$ cat src/rtl/riscv_ctrl_pkg.sv
//------------------------------------------------------------------------------
// Module   : riscv_ctrl_pkg
// Purpose  : Shared encodings for the RV32I multi-cycle controller.
//            Macro ILLEGAL_TRAP_EN adds the HALT state.
// Revision : 1.0 - initial release
//------------------------------------------------------------------------------
`default_nettype none

package riscv_ctrl_pkg;

    localparam int STATE_BITS = 4;

    localparam logic [6:0] OP_R    = 7'b0110011;
    localparam logic [6:0] OP_I    = 7'b0010011;
    localparam logic [6:0] OP_LW   = 7'b0000011;
    localparam logic [6:0] OP_SW   = 7'b0100011;
    localparam logic [6:0] OP_B    = 7'b1100011;
    localparam logic [6:0] OP_JAL  = 7'b1101111;
    localparam logic [6:0] OP_JALR = 7'b1100111;
    localparam logic [6:0] OP_LUI  = 7'b0110111;

    localparam logic [2:0] F3_BEQ = 3'b000;
    localparam logic [2:0] F3_BNE = 3'b001;
    localparam logic [2:0] F3_BLT = 3'b100;
    localparam logic [2:0] F3_BGE = 3'b101;

    localparam logic [2:0] ALU_ADD   = 3'b000;
    localparam logic [2:0] ALU_SUB   = 3'b001;
    localparam logic [2:0] ALU_AND   = 3'b010;
    localparam logic [2:0] ALU_OR    = 3'b011;
    localparam logic [2:0] ALU_XOR   = 3'b100;
    localparam logic [2:0] ALU_SLT   = 3'b101;
    localparam logic [2:0] ALU_PASSB = 3'b110;

    localparam logic [1:0] RES_ALUOUT = 2'b00;
    localparam logic [1:0] RES_MEM    = 2'b01;
    localparam logic [1:0] RES_ALU    = 2'b10;

    localparam logic [1:0] SRCA_PC    = 2'b00;
    localparam logic [1:0] SRCA_OLDPC = 2'b01;
    localparam logic [1:0] SRCA_RS1   = 2'b10;

    localparam logic [1:0] SRCB_RS2  = 2'b00;
    localparam logic [1:0] SRCB_IMM  = 2'b01;
    localparam logic [1:0] SRCB_FOUR = 2'b10;

    localparam logic [2:0] IMM_I = 3'b000;
    localparam logic [2:0] IMM_S = 3'b001;
    localparam logic [2:0] IMM_B = 3'b010;
    localparam logic [2:0] IMM_U = 3'b011;
    localparam logic [2:0] IMM_J = 3'b100;

    typedef enum logic [STATE_BITS-1:0] {
        S_FETCH    = 4'd0,
        S_DECODE   = 4'd1,
        S_MEMADR   = 4'd2,
        S_MEMREAD  = 4'd3,
        S_MEMWB    = 4'd4,
        S_MEMWRITE = 4'd5,
        S_EXEC_R   = 4'd6,
        S_EXEC_I   = 4'd7,
        S_ALUWB    = 4'd8,
        S_BRANCH   = 4'd9,
        S_JAL      = 4'd10,
        S_JALR     = 4'd11,
        S_LINK     = 4'd12,
        S_LUI      = 4'd13
`ifdef ILLEGAL_TRAP_EN
        ,
        S_HALT     = 4'd14
`endif
    } state_e;

    function automatic logic [2:0] imm_sel(input logic [6:0] op);
        case (op)
            OP_LW, OP_JALR, OP_I: imm_sel = IMM_I;
            OP_SW:                imm_sel = IMM_S;
            OP_B:                 imm_sel = IMM_B;
            OP_LUI:               imm_sel = IMM_U;
            OP_JAL:               imm_sel = IMM_J;
            default:              imm_sel = IMM_I;
        endcase
    endfunction

    // SUB exists only for R-type; addi with imm[10]=1 must stay ADD.
    function automatic logic [2:0] alu_dec(input logic [2:0] f3, input logic f7_5,
                                           input logic is_r);
        case (f3)
            3'b000:  alu_dec = (is_r && f7_5) ? ALU_SUB : ALU_ADD;
            3'b111:  alu_dec = ALU_AND;
            3'b110:  alu_dec = ALU_OR;
            3'b100:  alu_dec = ALU_XOR;
            3'b010:  alu_dec = ALU_SLT;
            default: alu_dec = ALU_ADD;
        endcase
    endfunction

endpackage

`default_nettype wire

$ cat src/rtl/branch_cond_unit.sv
//------------------------------------------------------------------------------
// Module   : branch_cond_unit
// Purpose  : Combinational branch-taken decision from func3 and ALU flags.
// Revision : 1.0 - initial release
//------------------------------------------------------------------------------
`default_nettype none

module branch_cond_unit
    import riscv_ctrl_pkg::*;
(
    input  logic [2:0] func3,
    input  logic       zero,
    input  logic       lt,
    output logic       taken
);

    always_comb begin
        taken = 1'b0;
        case (func3)
            F3_BEQ:  taken = zero;
            F3_BNE:  taken = ~zero;
            F3_BLT:  taken = lt;
            F3_BGE:  taken = ~lt;
            default: taken = 1'b0;
        endcase
    end

endmodule

`default_nettype wire

$ cat src/rtl/multi_cycle_controller.sv
//------------------------------------------------------------------------------
// Module   : multi_cycle_controller
// Purpose  : Main control FSM of the RV32I multi-cycle core.
//            Macro ILLEGAL_TRAP_EN traps unknown opcodes into HALT.
// Revision : 1.0 - initial release
//------------------------------------------------------------------------------
`default_nettype none

module multi_cycle_controller
    import riscv_ctrl_pkg::*;
#(
    parameter int STATE_W = 4
) (
    input  logic               clk,
    input  logic               rst,
    input  logic [6:0]         opcode,
    input  logic [2:0]         func3,
    input  logic               func7_5,
    input  logic               zero,
    input  logic               lt,
    output logic               pc_write,
    output logic               adr_src,
    output logic               mem_write,
    output logic               ir_write,
    output logic               reg_write,
    output logic [1:0]         result_src,
    output logic [1:0]         alu_src_a,
    output logic [1:0]         alu_src_b,
    output logic [2:0]         imm_src,
    output logic [2:0]         alu_ctrl,
    output logic               illegal,
    output logic [STATE_W-1:0] state_dbg
);

    state_e state_q;
    state_e state_d;
    logic   taken;
    logic   pc_write_fsm;
    logic   mem_write_fsm;
    logic   ir_write_fsm;
    logic   reg_write_fsm;

    branch_cond_unit u_branch_cond (
        .func3 (func3),
        .zero  (zero),
        .lt    (lt),
        .taken (taken)
    );

    always_ff @(posedge clk) begin
        if (rst) begin
            state_q <= S_FETCH;
        end else begin
            state_q <= state_d;
        end
    end

    always_comb begin
        state_d       = state_q;
        pc_write_fsm  = 1'b0;
        mem_write_fsm = 1'b0;
        ir_write_fsm  = 1'b0;
        reg_write_fsm = 1'b0;
        adr_src       = 1'b0;
        result_src    = RES_ALUOUT;
        alu_src_a     = SRCA_PC;
        alu_src_b     = SRCB_RS2;
        alu_ctrl      = ALU_ADD;
        case (state_q)
            S_FETCH: begin
                ir_write_fsm = 1'b1;
                pc_write_fsm = 1'b1;
                alu_src_b    = SRCB_FOUR;
                result_src   = RES_ALU;
                state_d      = S_DECODE;
            end
            S_DECODE: begin
                alu_src_a = SRCA_OLDPC;
                alu_src_b = SRCB_IMM;
                case (opcode)
                    OP_LW, OP_SW: state_d = S_MEMADR;
                    OP_R:         state_d = S_EXEC_R;
                    OP_I:         state_d = S_EXEC_I;
                    OP_B:         state_d = S_BRANCH;
                    OP_JAL:       state_d = S_JAL;
                    OP_JALR:      state_d = S_JALR;
                    OP_LUI:       state_d = S_LUI;
`ifdef ILLEGAL_TRAP_EN
                    default:      state_d = S_HALT;
`else
                    default:      state_d = S_FETCH;
`endif
                endcase
            end
            S_MEMADR: begin
                alu_src_a = SRCA_RS1;
                alu_src_b = SRCB_IMM;
                state_d   = (opcode == OP_LW) ? S_MEMREAD : S_MEMWRITE;
            end
            S_MEMREAD: begin
                adr_src = 1'b1;
                state_d = S_MEMWB;
            end
            S_MEMWB: begin
                result_src    = RES_MEM;
                reg_write_fsm = 1'b1;
                state_d       = S_FETCH;
            end
            S_MEMWRITE: begin
                adr_src       = 1'b1;
                mem_write_fsm = 1'b1;
                state_d       = S_FETCH;
            end
            S_EXEC_R: begin
                alu_src_a = SRCA_RS1;
                alu_ctrl  = alu_dec(func3, func7_5, 1'b1);
                state_d   = S_ALUWB;
            end
            S_EXEC_I: begin
                alu_src_a = SRCA_RS1;
                alu_src_b = SRCB_IMM;
                alu_ctrl  = alu_dec(func3, func7_5, 1'b0);
                state_d   = S_ALUWB;
            end
            S_ALUWB: begin
                reg_write_fsm = 1'b1;
                state_d       = S_FETCH;
            end
            S_BRANCH: begin
                alu_src_a    = SRCA_RS1;
                alu_ctrl     = ALU_SUB;
                pc_write_fsm = taken;
                state_d      = S_FETCH;
            end
            // JAL target was latched into ALUOut during DECODE; ALU now forms the link.
            S_JAL: begin
                alu_src_a    = SRCA_OLDPC;
                alu_src_b    = SRCB_FOUR;
                pc_write_fsm = 1'b1;
                state_d      = S_ALUWB;
            end
            S_JALR: begin
                alu_src_a    = SRCA_RS1;
                alu_src_b    = SRCB_IMM;
                result_src   = RES_ALU;
                pc_write_fsm = 1'b1;
                state_d      = S_LINK;
            end
            S_LINK: begin
                alu_src_a = SRCA_OLDPC;
                alu_src_b = SRCB_FOUR;
                state_d   = S_ALUWB;
            end
            S_LUI: begin
                alu_src_b     = SRCB_IMM;
                alu_ctrl      = ALU_PASSB;
                result_src    = RES_ALU;
                reg_write_fsm = 1'b1;
                state_d       = S_FETCH;
            end
`ifdef ILLEGAL_TRAP_EN
            S_HALT: begin
                state_d = S_HALT;
            end
`endif
            default: begin
                state_d = S_FETCH;
            end
        endcase
    end

    // Strobes are suppressed for the whole reset window, not just after the edge.
    assign pc_write  = pc_write_fsm  & ~rst;
    assign mem_write = mem_write_fsm & ~rst;
    assign ir_write  = ir_write_fsm  & ~rst;
    assign reg_write = reg_write_fsm & ~rst;

    assign imm_src   = imm_sel(opcode);
    assign state_dbg = STATE_W'(state_q);

`ifdef ILLEGAL_TRAP_EN
    assign illegal = (state_q == S_HALT);
`else
    assign illegal = 1'b0;
`endif

endmodule

`default_nettype wire

$ cat config.mk
export PLATFORM = ihp-sg13g2
export DESIGN_NAME = multi_cycle_controller
export DESIGN_NICKNAME = d
export VERILOG_FILES = /design/src/rtl/riscv_ctrl_pkg.sv /design/src/rtl/branch_cond_unit.sv /design/src/rtl/multi_cycle_controller.sv
export SDC_FILE = /design/constraint.sdc
export NUM_CORES = 1
export LEC_CHECK = 0
export BUFFER_PORTS_ARGS = -buffer_cell sg13g2_buf_2
export CORE_AREA = 30 30 93 96
export DETAILED_ROUTE_END_ITERATION = 12
export DIE_AREA = 0 0 123 126
export PLACE_DENSITY = 0.66
export RECOVER_POWER = 50
export SETUP_SLACK_MARGIN = 0.3
export SKIP_LAST_GASP = 1
export SYNTH_ARGS = -nofsm -noshare
export SYNTH_HDL_FRONTEND = slang
export SYNTH_SLANG_ARGS = --single-unit
export TNS_END_PERCENT = 10
$ cat constraint.sdc
create_clock -name clk -period 1.5 [get_ports clk]
set_clock_uncertainty 0.15 [all_clocks]
set_input_delay 0.15 -clock clk [delete_from_list [all_inputs] [get_ports clk]]
set_output_delay 0.15 -clock clk [all_outputs]
set_load 0.02 [all_outputs]
$ cat ihp-sg13g2_excerpts/config.mk
# Some lines of ihp-sg13g2/config.mk
# The design's config.mk overrides what is set with ?=.
export DONT_USE_CELLS += \
sg13g2_lgcp_1 \
sg13g2_sighold \
sg13g2_slgcp_1 \
sg13g2_dfrbp_2
export IO_PLACER_V ?= Metal2
export IO_PLACER_H ?= Metal3
export MIN_ROUTING_LAYER    ?= Metal2
export MAX_ROUTING_LAYER    ?= Metal5
$ cat ihp-sg13g2_excerpts/tech.lef
# Some lines of ihp-sg13g2/lef/sg13g2_tech.lef
LAYER Metal1
  TYPE ROUTING ;
  DIRECTION HORIZONTAL ;
  PITCH 0.42 ;
  WIDTH 0.16 ;
END Metal1
LAYER Metal2
  TYPE ROUTING ;
  DIRECTION VERTICAL ;
  PITCH 0.48 ;
  WIDTH 0.20 ;
END Metal2
LAYER Metal3
  TYPE ROUTING ;
  DIRECTION HORIZONTAL ;
  PITCH 0.42 ;
  WIDTH 0.20 ;
END Metal3
LAYER Metal4
  TYPE ROUTING ;
  DIRECTION VERTICAL ;
  PITCH 0.48 ;
  WIDTH 0.20 ;
END Metal4
LAYER Metal5
  TYPE ROUTING ;
  DIRECTION HORIZONTAL ;
  PITCH 0.42 ;
  WIDTH 0.20 ;
END Metal5
# Some lines of ihp-sg13g2/lef/sg13g2_stdcell.lef
SITE CoreSite
  CLASS CORE ;
  SIZE 0.48 BY 3.78 ;
END CoreSite
$ cat ihp-sg13g2_excerpts/setRC.tcl
# Some lines of ihp-sg13g2/setRC.tcl
# kohm/um and pF/um, for estimates until the routed wires are extracted.
set_layer_rc -layer Metal2 -resistance 2.53519E-03 -capacitance 1.69121E-04
set_layer_rc -layer Metal3 -resistance 1.54329E-03 -capacitance 1.82832E-04
set_layer_rc -layer Metal4 -resistance 6.31424E-04 -capacitance 1.66454E-04
set_layer_rc -layer Metal5 -resistance 6.84051E-04 -capacitance 8.57431E-05
set_wire_rc -signal -resistance 2.07259E-03 -capacitance 1.73072E-04
set_wire_rc -clock -resistance 2.48603E-03 -capacitance 1.44812E-04
$ cat ihp-sg13g2_excerpts/cells.lib
/* Parts of the Liberty data used for synthesis and timing (excerpt, values as in the source).
   Cells: for some kinds of gate, the type with the most instances after synthesis of the first run.
   It also covers part of the worst setup path after layout of the first run. Delay tables are given
   for some arcs of that path. Where several tables fit an arc's edges, the slowest sets its delay;
   tables that set no delay on this path are left out. Further tables are examples, with their first
   few index points only. Other cells, attributes and tables are omitted. */
/* ihp-sg13g2/lib/sg13g2_stdcell_typ_1p20V_25C.lib */
library (sg13g2_stdcell_typ_1p20V_25C) {
  delay_model : table_lookup;
  capacitive_load_unit (1,pf);
  leakage_power_unit : "1pW";
  time_unit : "1ns";
  voltage_unit : "1V";
  nom_temperature : 25;
  nom_voltage : 1.2;
  operating_conditions (sg13g2_stdcell_typ_1p20V_25C) {
    process : 1;
    temperature : 25;
    voltage : 1.2;
  }
  lu_table_template (TIMING_DELAY_7x7ds1) {
    variable_1 : input_net_transition;
    variable_2 : total_output_net_capacitance;
  }
  power_lut_template (passive_POWER_7x1ds1) {
    variable_1 : input_transition_time;
  }
  cell (sg13g2_a21oi_1) {
    area : 9.072;
    cell_leakage_power : 114.477;
    pin (Y) {
      direction : "output";
      function : "!((A1*A2)+B1)";
    }
    pin (A1) {
      direction : "input";
      capacitance : 0.00301392;
    }
    pin (A2) {
      direction : "input";
      capacitance : 0.00304949;
    }
    pin (B1) {
      direction : "input";
      capacitance : 0.00287829;
    }
  }
  cell (sg13g2_dfrbpq_1) {
    area : 48.9888;
    cell_leakage_power : 510.516;
    pin (Q) {
      direction : "output";
      function : "IQ";
    }
    pin (CLK) {
      direction : "input";
      capacitance : 0.00276968;
      internal_power () {
        rise_power (passive_POWER_7x1ds1) {
          index_1 ("0.0186, 0.0966, 0.174");
          values ( \
            "0.0110468, 0.0106605, 0.0106869" \
          );
        }
      }
    }
    pin (D) {
      direction : "input";
      capacitance : 0.00141962;
    }
    pin (RESET_B) {
      direction : "input";
      capacitance : 0.00508666;
    }
    ff (IQ,IQN) {
      clear : "RESET_B'";
      clocked_on : "CLK";
      next_state : "D";
    }
  }
  cell (sg13g2_nand2b_1) {
    area : 9.072;
    cell_leakage_power : 128.618;
    pin (Y) {
      direction : "output";
      function : "!(!A_N*B)";
    }
    pin (A_N) {
      direction : "input";
      capacitance : 0.00224218;
    }
    pin (B) {
      direction : "input";
      capacitance : 0.00302537;
    }
  }
  cell (sg13g2_nand3_1) {
    area : 9.072;
    pin (Y) {
      direction : "output";
      function : "!(A*B*C)";
      timing () {
        related_pin : "C";
        timing_sense : negative_unate;
        timing_type : combinational;
        cell_fall (TIMING_DELAY_7x7ds1) {
          index_1 ("0.0186, 0.0966, 0.174, 0.3294, 0.6408, 1.263, 2.5074");
          index_2 ("0.001, 0.0234, 0.039, 0.0648, 0.108, 0.18, 0.3");
          values ( \
            "0.0571511, 0.192513, 0.285443, 0.439264, 0.696317, 1.12471, 1.839", \
            "0.0828929, 0.223763, 0.317191, 0.471129, 0.728545, 1.15743, 1.87152", \
            "0.099889, 0.250183, 0.344842, 0.499122, 0.756678, 1.18554, 1.8998", \
            "0.123249, 0.295429, 0.395541, 0.55316, 0.811579, 1.24064, 1.95658", \
            "0.153729, 0.37037, 0.482429, 0.65214, 0.919915, 1.35218, 2.06685", \
            "0.191117, 0.4857, 0.621321, 0.817591, 1.11162, 1.56554, 2.29138", \
            "0.248953, 0.650458, 0.832689, 1.07665, 1.42319, 1.93123, 2.70611" \
          );
        }
      }
    }
    pin (A) {
      direction : "input";
      capacitance : 0.00287977;
    }
    pin (B) {
      direction : "input";
      capacitance : 0.00300949;
    }
    pin (C) {
      direction : "input";
      capacitance : 0.00297917;
    }
  }
  cell (sg13g2_nor2_1) {
    area : 7.2576;
    cell_leakage_power : 82.9235;
    pin (Y) {
      direction : "output";
      function : "!(A+B)";
      timing () {
        related_pin : "B";
        timing_sense : negative_unate;
        timing_type : combinational;
        cell_rise (TIMING_DELAY_7x7ds1) {
          index_1 ("0.0186, 0.0966, 0.174, 0.3294, 0.6408, 1.263, 2.5074");
          index_2 ("0.001, 0.0234, 0.039, 0.0648, 0.108, 0.18, 0.3");
          values ( \
            "0.0354437, 0.167884, 0.257977, 0.406183, 0.654438, 1.06774, 1.75696", \
            "0.0583183, 0.203188, 0.293381, 0.442158, 0.690831, 1.10461, 1.79402", \
            "0.0706742, 0.236449, 0.327929, 0.476635, 0.725244, 1.14, 1.82824", \
            "0.0875366, 0.294866, 0.395804, 0.54924, 0.798443, 1.21217, 1.90141", \
            "0.110238, 0.382659, 0.507416, 0.682432, 0.944948, 1.36212, 2.05097", \
            "0.139966, 0.503209, 0.664244, 0.885028, 1.19355, 1.64636, 2.34522", \
            "0.178398, 0.659607, 0.878351, 1.16965, 1.5666, 2.11326, 2.89652" \
          );
        }
      }
    }
    pin (A) {
      direction : "input";
      capacitance : 0.00304068;
    }
    pin (B) {
      direction : "input";
      capacitance : 0.00291906;
    }
  }
  cell (sg13g2_o21ai_1) {
    area : 9.072;
    cell_leakage_power : 126.64;
    pin (Y) {
      direction : "output";
      function : "!((A1+A2)*B1)";
      timing () {
        related_pin : "B1";
        timing_sense : negative_unate;
        timing_type : combinational;
        when : "(!A1 * A2)";
        cell_rise (TIMING_DELAY_7x7ds1) {
          index_1 ("0.0186, 0.0966, 0.174, 0.3294, 0.6408, 1.263, 2.5074");
          index_2 ("0.001, 0.0234, 0.039, 0.0648, 0.108, 0.18, 0.3");
          values ( \
            "0.0262113, 0.103863, 0.156151, 0.242507, 0.386914, 0.627693, 1.0289", \
            "0.049992, 0.147256, 0.200681, 0.287231, 0.43188, 0.672791, 1.0747", \
            "0.0625123, 0.18345, 0.241251, 0.329751, 0.474512, 0.715363, 1.11694", \
            "0.0802571, 0.241576, 0.311932, 0.411152, 0.56194, 0.803997, 1.20556", \
            "0.103777, 0.328262, 0.421662, 0.547293, 0.722422, 0.979961, 1.38616", \
            "0.13537, 0.446501, 0.576663, 0.744918, 0.972709, 1.28196, 1.72688", \
            "0.176977, 0.604649, 0.788552, 1.02673, 1.33513, 1.7471, 2.29607" \
          );
        }
      }
    }
    pin (A1) {
      direction : "input";
      capacitance : 0.00337155;
    }
    pin (A2) {
      direction : "input";
      capacitance : 0.0033406;
    }
    pin (B1) {
      direction : "input";
      capacitance : 0.00320963;
    }
  }
}
**After elaboration in Yosys (flattened, before gate mapping)**

Index checks and enable logic that the tools add are counted.

- Flip-flop bits (word level): 4
- Bits of input ports: 15
- Output and inout port bits: 22
- Word-level logic and storage cells: 64

- Equal/unequal tests: 27
- Mux-type cells: 17
- Bitwise gates (word level): 7
- Reduce and logical (&&, ||, !) cells: 12

Operators by type and width:

| cell | count |
|---|---|
| $pmux 3 s4 | 3 |
| $pmux 4 s7 | 1 |
| $eq 4x4->1 const B | 6 |
| $pmux 4 s6 | 1 |
| $eq 7x6->1 const B | 3 |
| $eq 7x7->1 const B | 3 |
| $eq 4x3->1 const B | 4 |
| $pmux 3 s5 | 1 |
| $reduce_or 3->1 | 5 |
| $eq 3x3->1 const B | 4 |
| $pmux 2 s2 | 3 |
| $reduce_or 5->1 | 2 |
| $eq 4x2->1 const B | 2 |
| $eq 7x2->1 const B | 1 |
| $eq 7x5->1 const B | 1 |
| $mux 1 | 5 |
| $and 1x1->1 | 4 |
| $eq 4x1->1 const B | 1 |
| $logic_not 4->1 | 1 |
| $pmux 1 s4 | 1 |
| $reduce_or 2->1 | 2 |
| $reduce_or 4->1 | 1 |
| $eq 3x1->1 const B | 1 |
| $eq 3x2->1 const B | 1 |
| other kinds (4) | 6 |

**Logic depth before layout (Yosys ltp)**

Gate-level depths: netlist of the first run.

- Depth after elaboration: 4
- Depth in mapped cells: 6
- Mapped depth without buffers: 4

**By module**

From an unflattened synthesis of the first run, not the netlist that was laid out.

- Cell total of the unflattened synthesis: 108
- Area, all modules: 1,297.2 sq um

Modules (own cells, without submodules):

| module | instances | cells each | area an instance (sq um) | seq. area each (sq um) |
|---|---|---|---|---|
| multi_cycle_controller | 1 | 104 | 1,244.6 | 196.0 |
| branch_cond_unit | 1 | 4 | 52.6 | 0.0 |

**Worst setup path after synthesis of the first run**

OpenSTA, ideal clock, no wires.

- Kind: reg2out
- From: register state_q[0], in the netlist state_dbg[0]
- To: output port pc_write
- Arrival time: 0.897 ns
- Data required time: 1.200 ns
- Setup slack: 0.303 ns
- Cell stages (with the launch flop): 6
- Buffers on the path: 1
- Cells stage by stage: dfrbpq_1 > buf_8 > inv_1 > nor2_1 > a21oi_1 > nor4_1

- Word-level cells in the longest chain between the ends: 4
- Elaborated cells on any way between the ends: 7
- Classes of those cells: eq/ne (3); mux (1); bitwise (1); reduce/logical (2)

Ends and longest elaborated chain:

| what | line | RTL |
|---|---|---|
| start: declaration | multi_cycle_controller.sv:35 | `state_e state_q;` |
| start signal: assignment | multi_cycle_controller.sv:54 | `state_q <= state_d;` |
| $eq 4x4->1 or $logic_not 4->1 (tied branches) | multi_cycle_controller.sv:69 | `case (state_q)` |
| $reduce_or 3->1 (no line) | -- |  |
| $pmux 1 s2 (*) | multi_cycle_controller.sv:69 |  |
| $and 1x1->1 (*) | multi_cycle_controller.sv:173 | `assign pc_write = pc_write_fsm & ~rst;` |
| end: declaration | multi_cycle_controller.sv:21 | `output logic pc_write,` |

Every way passes the cells marked *; elsewhere a longest branch is shown, timed or not.

**Worst setup path after layout of the first run**

- From: register state_q[0], in the netlist state_dbg[0]
- To: output port alu_src_a[0]

- Word-level cells in the longest chain between the ends: 3
- Elaborated cells on any way between the ends: 11
- Classes of those cells: eq/ne (8); mux (1); reduce/logical (2)

Ends and longest elaborated chain:

| what | line | RTL |
|---|---|---|
| $eq 4x3->1, or another cell as far along | multi_cycle_controller.sv:69 |  |
| $reduce_or 5->1 (no line) or $reduce_or 3->1 (tied branches) | -- |  |
| $pmux 2 s2 (*) | multi_cycle_controller.sv:69 |  |
| end: declaration | multi_cycle_controller.sv:27 | `output logic [1:0] alu_src_a,` |

Marked as above.

**Cells and area after synthesis of the first run, for the excerpt's cell types**

Instances and area:

| cell | count | total area (sq um) |
|---|---|---|
| a21oi_1 | 14 | 127.0 |
| o21ai_1 | 11 | 99.8 |
| nor2_1 | 11 | 79.8 |
| nand2b_1 | 9 | 81.6 |
| dfrbpq_1 | 4 | 196.0 |
| nand3_1 | 3 | 27.2 |
| other types (27) | 61 | 718.5 |
| all cells | 113 | 1,330.0 |

**Slew, load and delay along the final worst setup path of the first run**

With extracted wires. A load is pins plus wire; the timer also models wire resistance, so a delay can differ from the table's value at that load.

- Kind: reg2out
- Clock arrival at the launching flip-flop: 0.1337 ns

Arcs:

| cell | pins | transitions | wire delay to the input (ns) | input slew (ns) | load (pF) | cell delay (ns) | arrival at the output (ns) |
|---|---|---|---|---|---|---|---|
| dfrbpq_1 | CLK->Q | rise->fall | 0.0000 | 0.0309 | 0.0345 | 0.2394 | 0.3732 |
| buf_1 | A->X | fall->fall | 0.0002 | 0.1112 | 0.0186 | 0.1337 | 0.5070 |
| nor2_1 | B->Y | fall->rise | 0.0002 | 0.0670 | 0.0139 | 0.1304 | 0.6376 |
| nand3_1 | C->Y | rise->fall | 0.0001 | 0.1336 | 0.0110 | 0.1556 | 0.7934 |
| o21ai_1 | B1->Y | fall->rise | 0.0000 | 0.1160 | 0.0037 | 0.0654 | 0.8588 |
| buf_2 | A->X | rise->rise | 0.0000 | 0.0731 | 0.0233 | 0.1166 | 0.9754 |

- Arrival time: 0.9758 ns
- Data required time: 1.2000 ns
- Setup slack: 0.2242 ns

==> results of run 1 <==
report_power, final:
part / switching [uW] / internal (uW) / total [uW]
sequential: 3.27 / 148 / 151
clock: 25.6 / 38.9 / 64.7
combinational: 58.7 / 45.7 / 104
routing by layer:
layer,vias to the layer above,track usage
Metal1,483,-
Metal2,420,0.0887
Metal3,12,0.0522
Metal4,0,0
Metal5,-,0
worst max-delay path, stage by stage (launching register included):
cell	delay [ps]
dfrbpq_1	240
buf_1	130
nor2_1	130
nand3_1	160
o21ai_1	70
buf_2	120
placed cells by master (no fill, tap or decap), types with 5 or more instances in the layout:
cell / netlist / routed
buf_2: 1 / 34
buf_1: 2 / 17
a21oi_1: 14 / 14
nor2_1: 11 / 12
o21ai_1: 11 / 11
nand2b_1: 9 / 8
nor3_1: 6 / 6
nand3b_1: 5 / 5
path summary, 6_finish.rpt:
check	from	slack (ps)	endpoint	cells after the start
max	state_dbg[0]$_SDFF_PP0_	220	alu_src_a[0]	5
min	rst	60	state_dbg[3]$_SDFF_PP0_	2
max reg2reg	state_dbg[0]$_SDFF_PP0_	340	state_dbg[2]$_SDFF_PP0_	5
min reg2reg	state_dbg[2]$_SDFF_PP0_	280	state_dbg[0]$_SDFF_PP0_	2
cell type report:
cell class / count / area [sq um]
clock buffer: 3 / 27.2
fill: 280 / 2290
inverter: 6 / 47.2
timing repair buffer: 51 / 466
sequential: 4 / 200
tie: 5 / 36.3
multi-input combinational: 93 / 945
stage by stage:
step,area (sq um),utilization,std cells,hold slack (ps)
after floorplan,1350,-,116,58.7
after global placement,1620,0.404,154,204
after detailed placement,1620,0.404,154,201
after CTS,1680,0.419,158,57.9
after global routing,1720,0.429,162,66.7
final,1720,0.429,162,61.0
kinds of logic (layout without fill, tap and decap cells):
kind of cell | Yosys count | in the layout | share of synthesized area
multiplexers | 1 | 1 | 0.0136
AO/OA/AOI/OAI | 28 | 28 | 0.201
flip-flops | 4 | 4 | 0.147
AND/OR/NAND/NOR | 57 | 57 | 0.416
other | 2 | 5 | 0.0109
buffers and inverters | 14 | 60 | 0.135
XOR/XNOR | 7 | 7 | 0.0764
repair_timing:
| item | 4_1_cts | 5_1_grt |
|---|---|---|
| pin swaps | 0 | 2 |
| gates resized for setup | 10 | 6 |
| setup buffers | 1 | 4 |
| setup endpoints to repair | 13 | 13 |
| hold endpoints to repair | 0 | 0 |
==> results.py, run 1 <==
metrics = {
    "outcome": {
        "status": "finished clean",
    },
    "logic_synthesis": {
        "synth.distinct_cells": 33,
        "synth_ff_type": "dfrbpq_1",
        "synth_cells": 113,
        "synth.ff_latch_count": 4,
        "ys_warn_count": 1,
        "syn_area_sq_um": 1330,
        "yosysSeqAreaShare": 0.147,
        "synthTopCellsByCount": "a21oi_1, nor2_1, o21ai_1, nand2b_1, nor3_1",
        "synth_area_leader_cell": "dfrbpq_1",
        "synthTopCellsByArea": "dfrbpq_1, a21oi_1, o21ai_1, buf_8, nand2b_1",
        "synth.top_cell.area_share": 0.147,
        "post-synth-top-count-cell": "a21oi_1",
        "avgSynthCellArea_sq_um": 11.8,
    },
    "clocking": {
        "cts-root-buf": "buf_2",
        "cts.path.max_buffers": 2,
        "cts.sinks": 4,
        "cts_tree": "done",
        "cts.clk_slew.worst_paths_ps": 30,
        "cts_hold_buf": 0,
        "cts-buffers-inserted": 3,
        "cts-htree-levels": 1,
        "clock_latency_ps": 130,
    },
    "sta": {
        "fin_crit_ps": 1280,
        "slew_violations": 0,
        "worstMarginPinSlew_ps": 274,
        "tns_ps": 0,
        "hold_viol": 0,
        "fin_crit_sh": 0.851,
        "fin_ws_ps": 224,
        "drv_fanout": 0,
        "setup_violations": 0,
        "max_slew_margin": 0.891,
        "timing.fmax_mhz": 784,
        "rsz0062_at_grt": "true",
    },
    "critical_path": {
        "critPathMaxFanout": 8,
        "critical_path_class": "reg -> out",
        "crit_required_ps": 1200,
        "start_kind": "register",
        "crit_arrival_ps": 980,
        "end_kind": "output pin",
    },
    "place": {
        "gp_congestion": 0.555,
        "io_buffers": 35,
        "hpwl_um": 3380,
        "pre_cts_ws_ps": 297,
    },
    "die": {
        "die-area_sq_um": 15500,
        "start_util": 0.332,
        "rows": 17,
        "fp.dieW_um": 123,
        "tap_cells": 0,
        "ioPinCount": 37,
        "dieHeight_um": 126,
        "coreArea_sq_um": 4010,
    },
    "route": {
        "via_per_inst": 5.65,
        "wirelength_um": 3990,
        "wl_metal3_um": 1770,
        "drt-wirelength-per-cell_um": 24.7,
        "metal2Wirelength_um": 2180,
        "drtAntennaViolNets": 0,
        "top_layer_used": "Metal4",
        "drt_iter0_drc": 44,
        "drt_pass1_iterations": 4,
        "vias": 915,
        "metal4RoutedLength_um": 39,
        "drc": 0,
    },
    "min_path": {
        "hold_path.class": "in -> reg",
    },
    "global_route": {
        "grt_max_degree": 9,
        "grt_pass1_vias": 929,
        "antenna_found_initial": 0,
        "grt.total_usage": 0.0341,
        "grt_pass1_wl_um": 6050,
        "grt_overflow": 0,
    },
    "final_layout": {
        "largest_register_ffs": 4,
        "nets": 179,
        "drive_above_1_share": 0.284,
        "area_delta_synth_final_pct": 29.5,
        "antenna_cells": 0,
    },
    "power_and_ir_drop": {
        "ir_drop_mv": 1.07,
        "p_per_area_nw_per_um2": 186,
        "p_leak_uw": 0.148,
        "total_power_uw": 320,
    },
    "flow_run": {
        "cap_violations": 0,
    },
}
No activity file was read; power rests on OpenSTA's default activity.
==> inputs of run 2 (changes only) <==
Settings changed: MAX_ROUTING_LAYER set to Metal4.
==> run 2 against run 1 <==
  * Sequential power about the same
  * Combinational power is essentially flat
  * Critical path type unchanged
  * Non-clock buffer count stayed put
  * Maximum frequency grew 0.32%
  * First-iteration DRC count rose by 34%
==> results.py, run 2 (same netlist as run 1, synthesis figures left out) <==
metrics = {
    "route": {
        "drt_pass1_iterations": 4,
        "drtAntennaViolNets": 0,
        "drt_iter0_drc": 59,
        "metal2Wirelength_um": 2150,
        "drc": 0,
        "vias": 937,
        "metal4RoutedLength_um": 45,
        "wl_metal3_um": 1770,
        "wirelength_um": 3970,
        "top_layer_used": "Metal4",
        "drt-wirelength-per-cell_um": 24.5,
        "via_per_inst": 5.78,
    },
    "die": {
        "coreArea_sq_um": 4010,
        "ioPinCount": 37,
        "dieHeight_um": 126,
        "fp.dieW_um": 123,
        "start_util": 0.332,
        "die-area_sq_um": 15500,
        "rows": 17,
        "tap_cells": 0,
    },
    "critical_path": {
        "rr_worst_depth": 5,
        "max_stage_delay_ps": 240,
        "crit_arrival_ps": 970,
        "critical_path_class": "reg -> out",
        "critPathMaxFanout": 8,
        "crit_required_ps": 1200,
        "critical_path.slowest_cell": "dfrbpq_1",
        "crit_chain": "buf_1 > nor2_1 > nand3_1 > o21ai_1 > buf_2",
        "start_kind": "register",
        "end_kind": "output pin",
    },
    "sta": {
        "tns_ps": 0,
        "hold_slack_ps": 55.5,
        "drv_fanout": 0,
        "setup_violations": 0,
        "rsz0062_at_grt": "true",
        "hold_viol": 0,
        "fin_crit_sh": 0.848,
        "slew_violations": 0,
        "timing.fmax_mhz": 786,
        "fin_crit_ps": 1270,
        "worstMarginPinSlew_ps": 263,
        "max_slew_margin": 0.895,
    },
    "final_layout": {
        "area_delta_synth_final_pct": 29.5,
        "layout_commonest_cell": "buf_2",
        "nets": 179,
        "drive_above_1_share": 0.284,
        "finalNonFillerCells": 162,
        "antenna_cells": 0,
        "largest_register_ffs": 4,
        "nFillCells": 280,
        "final_cell_mix": "buf_2, buf_1, a21oi_1, nor2_1, o21ai_1",
    },
    "place": {
        "io_buffers": 35,
        "gp_congestion": 0.692,
        "dpl.cell_count": 154,
        "hpwl_um": 3380,
    },
    "clocking": {
        "clock_latency_ps": 130,
        "cts.sinks": 4,
        "cts-buffers-inserted": 3,
        "cts-htree-levels": 1,
        "cts.clk_slew.worst_paths_ps": 30,
        "cts-root-buf": "buf_2",
        "cts_tree": "done",
        "cts_hold_buf": 0,
        "cts.path.max_buffers": 2,
    },
    "power_and_ir_drop": {
        "p_per_area_nw_per_um2": 186,
        "ir_drop_mv": 1.07,
        "p_leak_uw": 0.148,
    },
    "global_route": {
        "grt_max_degree": 9,
        "grt_overflow": 0,
        "antenna_found_initial": 0,
        "grt_pass1_wl_um": 6040,
        "grt_pass1_vias": 937,
        "grt.total_usage": 0.0473,
    },
    "outcome": {
        "status": "finished clean",
    },
    "min_path": {
        "holdPathStages": 2,
        "hold_path.class": "in -> reg",
    },
    "flow_run": {
        "cap_violations": 0,
    },
}
-- run 2: path summary, 6_finish.rpt --
path                                         startpoint                       to  slack, ps
worst max-delay path            state_dbg[0]$_SDFF_PP0_             alu_src_a[0]        230
worst min-delay path                                rst  state_dbg[3]$_SDFF_PP0_         60
worst max register to register  state_dbg[0]$_SDFF_PP0_  state_dbg[2]$_SDFF_PP0_        350
worst min register to register  state_dbg[2]$_SDFF_PP0_  state_dbg[0]$_SDFF_PP0_        280
-- run 2: worst max-delay path, delay by kind of cell, from the launching register on --
kind | cells | cell delay [ps]
simple gates | 2 | 280
buf+inv | 2 | 250
flops | 1 | 240
compound gates | 1 | 70
-- run 2: per-stage QoR --
stage | util | power (uW) | area [sq um] | worst slack, ps
5_1_grt | 0.429 | 336 | 1720 | 148
3_3_place_gp | 0.404 | 252 | 1620 | 322
2_1_floorplan | - | 217 | 1350 | 303
4_1_cts | 0.419 | 322 | 1680 | 265
3_5_place_dp | 0.404 | 254 | 1620 | 297
6_report | 0.429 | 320 | 1720 | 228
-- run 2: repair_timing --
item,CTS,global route
pin swaps,0,2
setup buffers,1,4
cloned,0,0
gates resized for setup,10,6
setup endpoints to repair,13,13
-- run 2: layout make-up --
cell class,count,area [sq um],share of cell area
multi-input cells,93,945,0.549
inverters,6,47.2,0.0274
tie cells,5,36.3,0.0211
clock buffers,3,27.2,0.0158
repair buffers,51,466,0.271
flip-flops and latches,4,200,0.116
-- run 2: power by group --
group          switching (uW)  internal, uW
registers                3.27           148
clock network            25.6          39.0
logic                    58.6          45.7
-- run 2: routing by layer --
layer / vias to the layer above / track usage
Metal4: 0 / 0
Metal3: 17 / 0.0525
Metal5: - / -
Metal2: 437 / 0.0878
Metal1: 483 / -
==> inputs of run 3 (changes only) <==
Settings changed: ABC_AREA set to 1, PLACE_DENSITY 0.66 to 0.63.
Clock period 1.5 ns to 1.1 ns, I/O delays scaled along.
==> run 3 against run 2 <==
  * The run now ends with setup timing unresolved
  * Synthesized area is 15% lower
  * Register-to-register slack worse by 290 ps
  * Critical path depth up 2
  * Design area decreased by 2.3%
  * Via count shrank 7.2%
  * Sequential share of layout area increased by 0.49 points
  * Core utilization fell by 1.0 points
  * Synthesized cell count is 6.2% higher
  * Setup slack got worse by 280 ps
  * Largest cell class unchanged
==> results.py, run 3 <==
metrics = {
    "outcome": {
        "status": "finished, violations left",
        "failed_checks": "setup timing",
    },
    "route": {
        "drc": 0,
        "wirelength_um": 3760,
        "drt_pass1_iterations": 4,
        "via_per_inst": 4.94,
        "vias": 870,
        "drt_iter0_drc": 59,
        "drt-wirelength-per-cell_um": 21.4,
        "drtAntennaViolNets": 0,
    },
    "die": {
        "coreArea_sq_um": 4010,
        "fp.dieW_um": 123,
        "tap_cells": 0,
        "dieHeight_um": 126,
        "start_util": 0.281,
        "die-area_sq_um": 15500,
        "ioPinCount": 37,
        "rows": 17,
    },
    "global_route": {
        "grt_max_degree": 7,
        "grt.busiest_layer": "Metal2",
        "use_metal4": 0,
        "use_metal3": 0.0525,
        "grt_overflow": 0,
        "grt_pass1_wl_um": 5620,
        "grt_pass1_vias": 866,
        "grt_use_metal2": 0.0795,
        "grt.total_usage": 0.0448,
        "antenna_found_initial": 0,
    },
    "sta": {
        "slew_violations": 0,
        "drv_fanout": 0,
        "max_slew_margin": 0.941,
        "timing.fmax_mhz": 871,
        "hold_viol": 0,
        "worstMarginPinSlew_ps": 147,
        "setup_violations": 9,
        "fin_crit_ps": 1150,
        "rsz0062_at_grt": "true",
        "fin_crit_sh": 1.04,
        "tns_ps": -178,
        "fin_ws_ps": -48.7,
    },
    "critical_path": {
        "crit_arrival_ps": 890,
        "worstSetupStartpoint": "state_dbg[2]$_SDFF_PP0_",
        "path_depth": 7,
        "start_kind": "register",
        "critPathMaxFanout": 5,
        "rr_worst_depth": 7,
        "r2r_slack_ps": 60,
        "crit_chain": "inv_2 > nor2_2 > nand2_2 > o21ai_1 > nand2_1 > o21ai_1 > buf_2",
        "cp_common_cell": "o21ai_1",
        "r2r-end": "state_dbg[3]$_SDFF_PP0_",
        "critical_path.slowest_cell": "dfrbpq_2",
        "max_stage_delay_ps": 210,
        "cp.buffers_inverters": 2,
        "path_delay_family": "simple AND/OR/NAND/NOR gates",
        "critical_path_class": "reg -> out",
        "cp-endpoint": "alu_ctrl[0]",
        "r2r_start": "state_dbg[2]$_SDFF_PP0_",
        "crit_required_ps": 840,
        "end_kind": "output pin",
    },
    "logic_synthesis": {
        "synth_comb_area_leader": "simple AND/OR/NAND/NOR gates",
        "synth.ff_latch_count": 4,
        "synth-compound-area-share": 0.127,
        "avgSynthCellArea_sq_um": 9.39,
        "synthTopCellsByArea": "nand2_1, dfrbpq_1, nor2_1, inv_1, o21ai_1",
        "synthTopCellsByCount": "nand2_1, nor2_1, inv_1, o21ai_1",
        "synth.top_cell.area_share": 0.200,
        "ys_warn_count": 1,
        "synth_ff_type": "dfrbpq_1",
        "synth_mux_area_frac": 0,
        "synth-simple-area-share": 0.564,
        "yosysSeqAreaShare": 0.174,
        "post-synth-top-count-cell": "nand2_1",
        "syn_area_sq_um": 1130,
        "synth_area_leader_cell": "nand2_1",
        "synth.distinct_cells": 21,
        "synth_cells": 120,
        "synth_xor_area_frac": 0.0129,
    },
    "place": {
        "io_buffers": 35,
        "hpwl_um": 3150,
        "gp_congestion": 0.698,
        "pre_cts_ws_ps": 52.9,
    },
    "final_layout": {
        "drive_above_1_share": 0.420,
        "multi_input_area_sq_um": 838,
        "layout_commonest_cell": "buf_2",
        "largest_register_ffs": 4,
        "regArea_sq_um": 203,
        "area_delta_synth_final_pct": 49.3,
        "nets": 193,
        "nFillCells": 296,
        "final_cell_mix": "buf_2, nand2_1, nor2_1, buf_1, inv_1",
        "antenna_cells": 0,
    },
    "clocking": {
        "cts.sinks": 4,
        "cts_hold_buf": 0,
        "cts-root-buf": "buf_2",
        "cts.clk_slew.worst_paths_ps": 30,
        "cts-buffers-inserted": 3,
        "cts-htree-levels": 1,
        "clock_latency_ps": 130,
        "cts.path.max_buffers": 2,
        "cts_tree": "done",
    },
    "power_and_ir_drop": {
        "p_leak_uw": 0.148,
        "ir_drop_mv": 2.92,
        "p_per_area_nw_per_um2": 252,
    },
    "flow_run": {
        "cap_violations": 0,
    },
    "min_path": {
        "hold_path.class": "in -> reg",
    },
}
-- run 3: area by class of cell --
cell class              instances  area share
multi-input cells              93       0.498
repair buffers                 51       0.268
flip-flops and latches          4       0.121
inverters                      20      0.0755
tie cells                       5      0.0216
clock buffers                   3      0.0162
-- run 3: logic make-up (layout without fill, tap and decap cells) --
| kind of cell | after synthesis | count (layout) |
|---|---|---|
| compound gates | 15 | 15 |
| xor+xnor | 1 | 1 |
| buf+inv | 21 | 74 |
| flops | 4 | 4 |
| other cells | 2 | 5 |
| simple gates | 77 | 77 |
-- run 3: per-layer routing --
metal   part of all wire  up-vias  wire [um]
Metal1                 -      476          -
Metal2              0.53      388       2010
Metal3              0.46        6       1740
Metal4            0.0056        0         21
Metal5                 0        -          0
-- run 3: worst min path at each step --
| stage | cells after the start | endpoint | from |
|---|---|---|---|
| finish | 3 | state_dbg[2]$_SDFF_PP0_ | rst |
| global route | 3 | state_dbg[2]$_SDFF_PP0_ | rst |
| CTS | 3 | state_dbg[2]$_SDFF_PP0_ | rst |
| detailed placement | 3 | state_dbg[2]$_SDFF_PP0_ | rst |
| global placement | 3 | state_dbg[2]$_SDFF_PP0_ | rst |
| floorplan | 2 | state_dbg[2]$_SDFF_PP0_ | rst |
-- run 3: worst min-delay path: stages --
cell	delay [ps]
buf_2	100
nor2_1	50
nor2b_1	60
-- run 3: metrics by stage --
step | instance area (sq um) | utilization | total power (uW) | instances | hold slack, ps
after global placement | 1520 | 0.379 | 326 | 159 | 210
after floorplan | 1200 | - | 275 | 123 | 77.5
after detailed placement | 1520 | 0.379 | 329 | 159 | 213
after CTS | 1600 | 0.400 | 419 | 169 | 75.9
after global routing | 1680 | 0.419 | 447 | 176 | 95.8
final | 1680 | 0.419 | 425 | 176 | 77.0
-- run 3: report_power, final --
| part | total (uW) | internal, uW | switching, uW |
|---|---|---|---|
| Sequential | 207 | 203 | 4.34 |
| Combinational | 131 | 54.1 | 76.8 |
| Clock | 86.8 | 53.1 | 33.6 |
| Total | 425 | 310 | 115 |
-- run 3: what timing repair did --
| item | in CTS | in global routing |
|---|---|---|
| gates resized for setup | 2 | 3 |
| setup buffers | 7 | 7 |
| endpoints found under the hold margin | 0 | 0 |
| pin swaps | 5 | 10 |
| endpoints found under the setup margin | 21 | 23 |
